**config.mk**
```make
export PLATFORM = asap7
export DESIGN_NAME = phase_timer
export DESIGN_NICKNAME = d
export VERILOG_FILES = /design/src/rtl/phase_timer.sv
export SDC_FILE = /design/constraint.sdc
export NUM_CORES = 1
export LEC_CHECK = 0
export ABC_AREA = 1
export BUFFER_PORTS_ARGS = -buffer_cell BUFx2_ASAP7_75t_R
export CAP_MARGIN = 40
export CORE_MARGIN = 1.5
export CORE_UTILIZATION = 68
export CORNER = TC
export CTS_CLUSTER_DIAMETER = 5
export CTS_CLUSTER_SIZE = 16
export DETAILED_ROUTE_END_ITERATION = 8
export GPL_TIMING_DRIVEN = 0
export PLACE_DENSITY = 0.89
export SYNTH_ARGS = -nofsm -noshare
export SYNTH_HDL_FRONTEND = slang
export SYNTH_SLANG_ARGS = --single-unit
```
**constraint.sdc**
```tcl
# times in ps, capacitances in fF
create_clock -name clk -period 490 [get_ports clk]
set_input_delay 147 -clock clk [delete_from_list [all_inputs] [get_ports clk]]
set_output_delay 147 -clock clk [all_outputs]
set_load 0.5 [all_outputs]
```
**src/rtl/phase_timer.sv**
```systemverilog
// Countdown timer for the traffic-light controller: seconds prescaler,
// periodic green-blink pulses near the end, expiry flicker then done pulse.
module phase_timer #(
    parameter int unsigned TICK_DIV       = 50_000_000,
    parameter logic [4:0]  FLICKER_WINDOW = 5'd5,
    parameter int unsigned FLICK_PERIOD   = 25_000_000
) (
    input  logic       clk,
    input  logic       reset,
    input  logic       t_start,
    input  logic [4:0] t_length,
    output logic       t_flicker,
    output logic       t_done,
    output logic       t_busy,
    output logic [4:0] t_remaining
);

    localparam int unsigned PW = $clog2(TICK_DIV);
    localparam int unsigned FW = $clog2(FLICK_PERIOD);
    localparam logic [PW-1:0] PRE_LAST   = PW'(TICK_DIV - 1);
    localparam logic [PW-1:0] PRE_PENULT = PW'(TICK_DIV - 2);
    localparam logic [FW-1:0] FLICK_LAST = FW'(FLICK_PERIOD - 1);

    typedef enum logic [1:0] {IDLE, RUN, EXP_F, EXP_D} state_t;

    state_t        state;
    logic [PW-1:0] prescaler;
    logic [FW-1:0] flick_cnt;
    logic          tick;
    logic          in_window;
    logic          pre_expiry;

    always_comb begin
        tick       = (prescaler == PRE_LAST);
        in_window  = (t_remaining != 5'd0) && (t_remaining <= FLICKER_WINDOW);
        // next edge is the expiry edge: a periodic pulse now would abut the expiry pulse
        pre_expiry = (t_remaining == 5'd1) && (prescaler == PRE_PENULT);
    end

    // The RUN-to-expiry edge raises the expiry flicker itself and jumps to EXP_D,
    // so EXP_F is only traversed for zero-length loads.
    always_ff @(posedge clk or posedge reset) begin
        if (reset) begin
            state       <= IDLE;
            prescaler   <= '0;
            flick_cnt   <= '0;
            t_flicker   <= 1'b0;
            t_done      <= 1'b0;
            t_busy      <= 1'b0;
            t_remaining <= '0;
        end else begin
            t_flicker <= 1'b0;
            t_done    <= 1'b0;
            if (t_start) begin
                t_remaining <= t_length;
                prescaler   <= '0;
                flick_cnt   <= '0;
                if (t_length != 5'd0) begin
                    state  <= RUN;
                    t_busy <= 1'b1;
                end else begin
                    state  <= EXP_F;
                    t_busy <= 1'b0;
                end
            end else begin
                case (state)
                    IDLE: t_busy <= 1'b0;
                    RUN: begin
                        prescaler <= tick ? '0 : prescaler + 1'b1;
                        if (tick)
                            t_remaining <= t_remaining - 5'd1;
                        if (tick && t_remaining == 5'd1) begin
                            t_flicker <= 1'b1;
                            state     <= EXP_D;
                        end else if (tick && (t_remaining - 5'd1) == FLICKER_WINDOW) begin
                            flick_cnt <= '0;
                        end else if (in_window) begin
                            if (flick_cnt == FLICK_LAST) begin
                                flick_cnt <= '0;
                                t_flicker <= !pre_expiry;
                            end else begin
                                flick_cnt <= flick_cnt + 1'b1;
                            end
                        end
                    end
                    EXP_F: begin
                        t_flicker <= 1'b1;
                        t_busy    <= 1'b1;
                        state     <= EXP_D;
                    end
                    EXP_D: begin
                        t_done <= 1'b1;
                        t_busy <= 1'b0;
                        state  <= IDLE;
                    end
                    default: state <= IDLE;
                endcase
            end
        end
    end

endmodule

```
==> impl_metrics.csv <==
group,metric,value,unit
run_status,status,"finished clean",
detailed_routing,routedWlPerCell,1.702,um
clock_tree,cts_tree,"done",
global_route,grt_usage,9.014,%
timing,drv_slew,0,
layout,drive_gt1_share,23.95,%
timing,fin_crit_sh,71.48,%
global_route,grt_pass1_vias,4378,
pwr,p_leak,55.40,nW
logic_synthesis,yosysSeqAreaShare,33.28,%
logic_synthesis,synth_top_area_share,33.28,%
timing,maxSlewHeadroom,70.32,%
logic_synthesis,synthCells,530,
logic_synthesis,yosys.area_share.adder,0,%
flow_run,cap_violations,0,
detailed_routing,routed_wl,1181,um
layout,area_delta_synth_final,11.33,%
placement,portBuffers,14,
placement,place_worst_setup_slack,95.25,ps
worst_setup_path,cp.required,533,ps
placement,place_congestion,0.5342,
floorplanning,die-area,171.8,um^2
floorplanning,core_area,97.63,um^2
clock_tree,clk_path_buf_depth,2,
worst_setup_path,crit_path_end_kind,"flop",
floorplanning,row_count,36,
timing,fmaxAchievable,2855,MHz
floorplanning,start_util,71.16,%
pwr,pwr-share-seq,34.9,%
worst_setup_path,cp_max_fo,10,
logic_synthesis,synth.avg_cell_area,0.1311,um^2
detailed_routing,drc,0,
worst_setup_path,cp-start-kind,"flop",
timing,final-setup-viol-count,0,
logic_synthesis,syn_area,69.47,um^2
timing,finClkSkew,6.360,ps
clock_tree,h-tree-depth,3,
worst_setup_path,crit_arrival,393,ps
pwr,power.total,0.3044,mW
layout,antenna_cells,0,
logic_synthesis,async_flop_share,100.0,%
logic_synthesis,synth-compound-area-share,15.70,%
pwr,switching_power,0.1201,mW
worst_setup_path,cp_cell_sequence,"NOR2x2, NAND2x2, INVx4, NAND2x2, NOR2x2, NAND2x2, OAI21x1, AOI21x1, BUFx12f, NAND2x2, OAI21x1",
worst_setup_path,critical-path-max-stage-delay,84,ps
logic_synthesis,yosysMostFrequentCell,"NOR2x1",
pwr,combPwrFrac,31.3,%
global_route,grt_max_degree,29,
floorplanning,die-height,13.11,um
logic_synthesis,synth-simple-area-share,39.16,%
clock_tree,cts.sinks,61,
global_route,grt_pass1_wl,2013,um
pwr,swShare,39.46,%
floorplanning,pin_count,16,
worst_setup_path,cp_common_cell,"NAND2x2",
timing,final_hold_viol_count,0,
timing,rsz0062_at_grt,"false",
detailed_routing,via_count,4643,
pwr,p_clk_share,33.8,%
worst_setup_path,worst-path-buf-inv,2,
floorplanning,die_x,13.11,um
timing,holdWs,62.33,ps
pwr,p_int,0.1843,mW
logic_synthesis,synth_ff_type,"DFFASRHQNx1",
worst_setup_path,cpLargestDelayFamily,"simple AND/OR/NAND/NOR gates",
logic_synthesis,synth_cell_types,38,
layout,nets,625,
logic_synthesis,synth_seq_cells,61,
layout,multi_input_area,41.16,um^2
detailed_routing,first_pass_iters,3,
logic_synthesis,yosys.area.top_type,"DFFASRHQNx1",
timing,min_period,350.3,ps
clock_tree,clk_pin_slew,32,ps
detailed_routing,drtIter0Drc,126,
worst_setup_path,ff2ff_setup_slack,140,ps
logic_synthesis,synth_warnings,1,
timing,setup_ws,139.7,ps
logic_synthesis,synth_area_leaders,"DFFASRHQNx1 33%, NOR2x1 8.8%, NAND2x1 8.4%",
detailed_routing,viasPerCell,6.690,
global_route,grt_overflow,0,
clock_tree,postCtsSetupRepairBufs,0,
worst_setup_path,crit_path_top_delay_cell,"DFFASRHQNx1",
logic_synthesis,synth_comb_area_leader,"simple AND/OR/NAND/NOR gates",
pwr,ir_drop,1.750,mV
clock_tree,ctsHoldBuffers,0,
detailed_routing,ant_nets,0,
pwr,power_density,3936,nW/um^2
logic_synthesis,synth_common_cells,"70 x NOR2x1, 67 x NAND2x1, 66 x INVx1, 61 x DFFASRHQNx1, 42 x OAI21x1",
clock_tree,clk_latency,62,ps
clock_tree,cts_resized,0,
clock_tree,cts_made_buffers,9,
layout,fill_cells,488,
layout,seqCellArea,23.12,um^2
placement,dp_hpwl,937.4,um
logic_synthesis,synth_xor_area_share,4.386,%
worst_setup_path,worstSetupPathType,"flop to flop",
hold_path,worst_hold_path_type,"flop to flop",
timing,tightest_slew,94.98,ps
timing,setup-tns-final,0,ps
clock_tree,cts_root_buf,"BUFx2",
final timing paths:
path                                        to           from  depth (start not counted)
worst max register to register   flick_cnt[22]   prescaler[0]                         11
worst min register to register   prescaler[15]  prescaler[15]                          1
max in group asynchronous        flick_cnt[13]          reset                          3
min in group asynchronous       t_remaining[2]          reset                          2
worst max-delay path             flick_cnt[22]   prescaler[0]                         11
worst min-delay path             prescaler[15]  prescaler[15]                          1
cell usage in the layout, fill, tap and decap left out, types with 3 or more instances in the layout:
cell type / Yosys / routed
DFFASRHQNx1: 61 / 61
INVx2: 4 / 5
BUFx10: 0 / 3
XOR2x2: 17 / 17
OR3x1: 5 / 5
AND2x2: 23 / 23
NOR3x1: 9 / 9
TIEHIx1: 1 / 61
AO32x1: 6 / 6
NOR2x2: 7 / 7
AND3x1: 27 / 27
OAI21x1: 42 / 42
BUFx2: 9 / 34
NAND2x1: 67 / 67
AO21x1: 14 / 14
AOI21x1: 21 / 21
BUFx4f: 3 / 3
OR4x1: 5 / 5
NOR2x1: 70 / 70
OA21x2: 10 / 10
NAND2x2: 26 / 26
AND4x1: 3 / 3
OR2x2: 4 / 4
INVx1: 66 / 65
NAND3x1: 11 / 11
state kept, by name, summed over array words and instances (netlist names):
signal       flops
state            2
t_busy           1
t_flicker        1
t_remaining      5
prescaler       26
t_done           1
flick_cnt       25
power groups by stage:
stage | sequential, mW | clock, mW | combinational, mW
final | 0.106 | 0.103 | 0.0953
after global routing | 0.107 | 0.109 | 0.100
after CTS | 0.106 | 0.103 | 0.0956
after detailed placement | 0.109 | 0 | 0.0955
after global placement | 0.109 | 0 | 0.0926
after floorplan | 0.108 | 0 | 0.0808
cell type report:
| class | instances | share of cell area (%) |
|---|---|---|
| Timing Repair Buffer | 16 | 2.036 |
| Tie cell | 61 | 3.450 |
| Sequential cell | 61 | 29.90 |
| Clock inverter | 2 | 0.1885 |
| Buffer | 17 | 2.394 |
| Clock buffer | 14 | 1.828 |
| Tap cell | 72 | 2.714 |
| Inverter | 72 | 4.279 |
| Multi-Input combinational cell | 379 | 53.21 |
metal layers:
layer	GRT usage (%)	routed length [um]
M7	0	0
M5	2.230	24
M6	0	0
M2	20.78	424
M4	1.509	100
M3	19.25	632
worst reg2reg max path, stage by stage, from the launching register on:
cell and delay [ps]:
DFFASRHQNx1 84, NOR2x2 29, NAND2x2 33, INVx4 15
NAND2x2 15, NOR2x2 13, NAND2x2 17, OAI21x1 13
AOI21x1 48, BUFx12f 39, NAND2x2 17, OAI21x1 10
cells by family (layout without fill, tap and decap cells):
| logic type | after synthesis | in the layout |
|---|---|---|
| and+or+nand+nor | 263 | 263 |
| AOI/OAI and AO/OA | 97 | 97 |
| buffers and inverters | 89 | 121 |
| DFF | 61 | 61 |
| xor gates and xnor gates | 19 | 19 |
| other | 1 | 61 |
stage by stage:
stage | instances | area [um^2] | util (%)
2_1_floorplan | 590 | 72.10 | -
3_3_place_gp | 676 | 75.22 | 77.05
3_5_place_dp | 678 | 75.79 | 77.63
4_1_cts | 694 | 77.35 | 79.23
5_1_grt | 694 | 77.35 | 79.23
6_report | 694 | 77.35 | 79.23
Note: power is estimated with default switching activity, not from simulation.
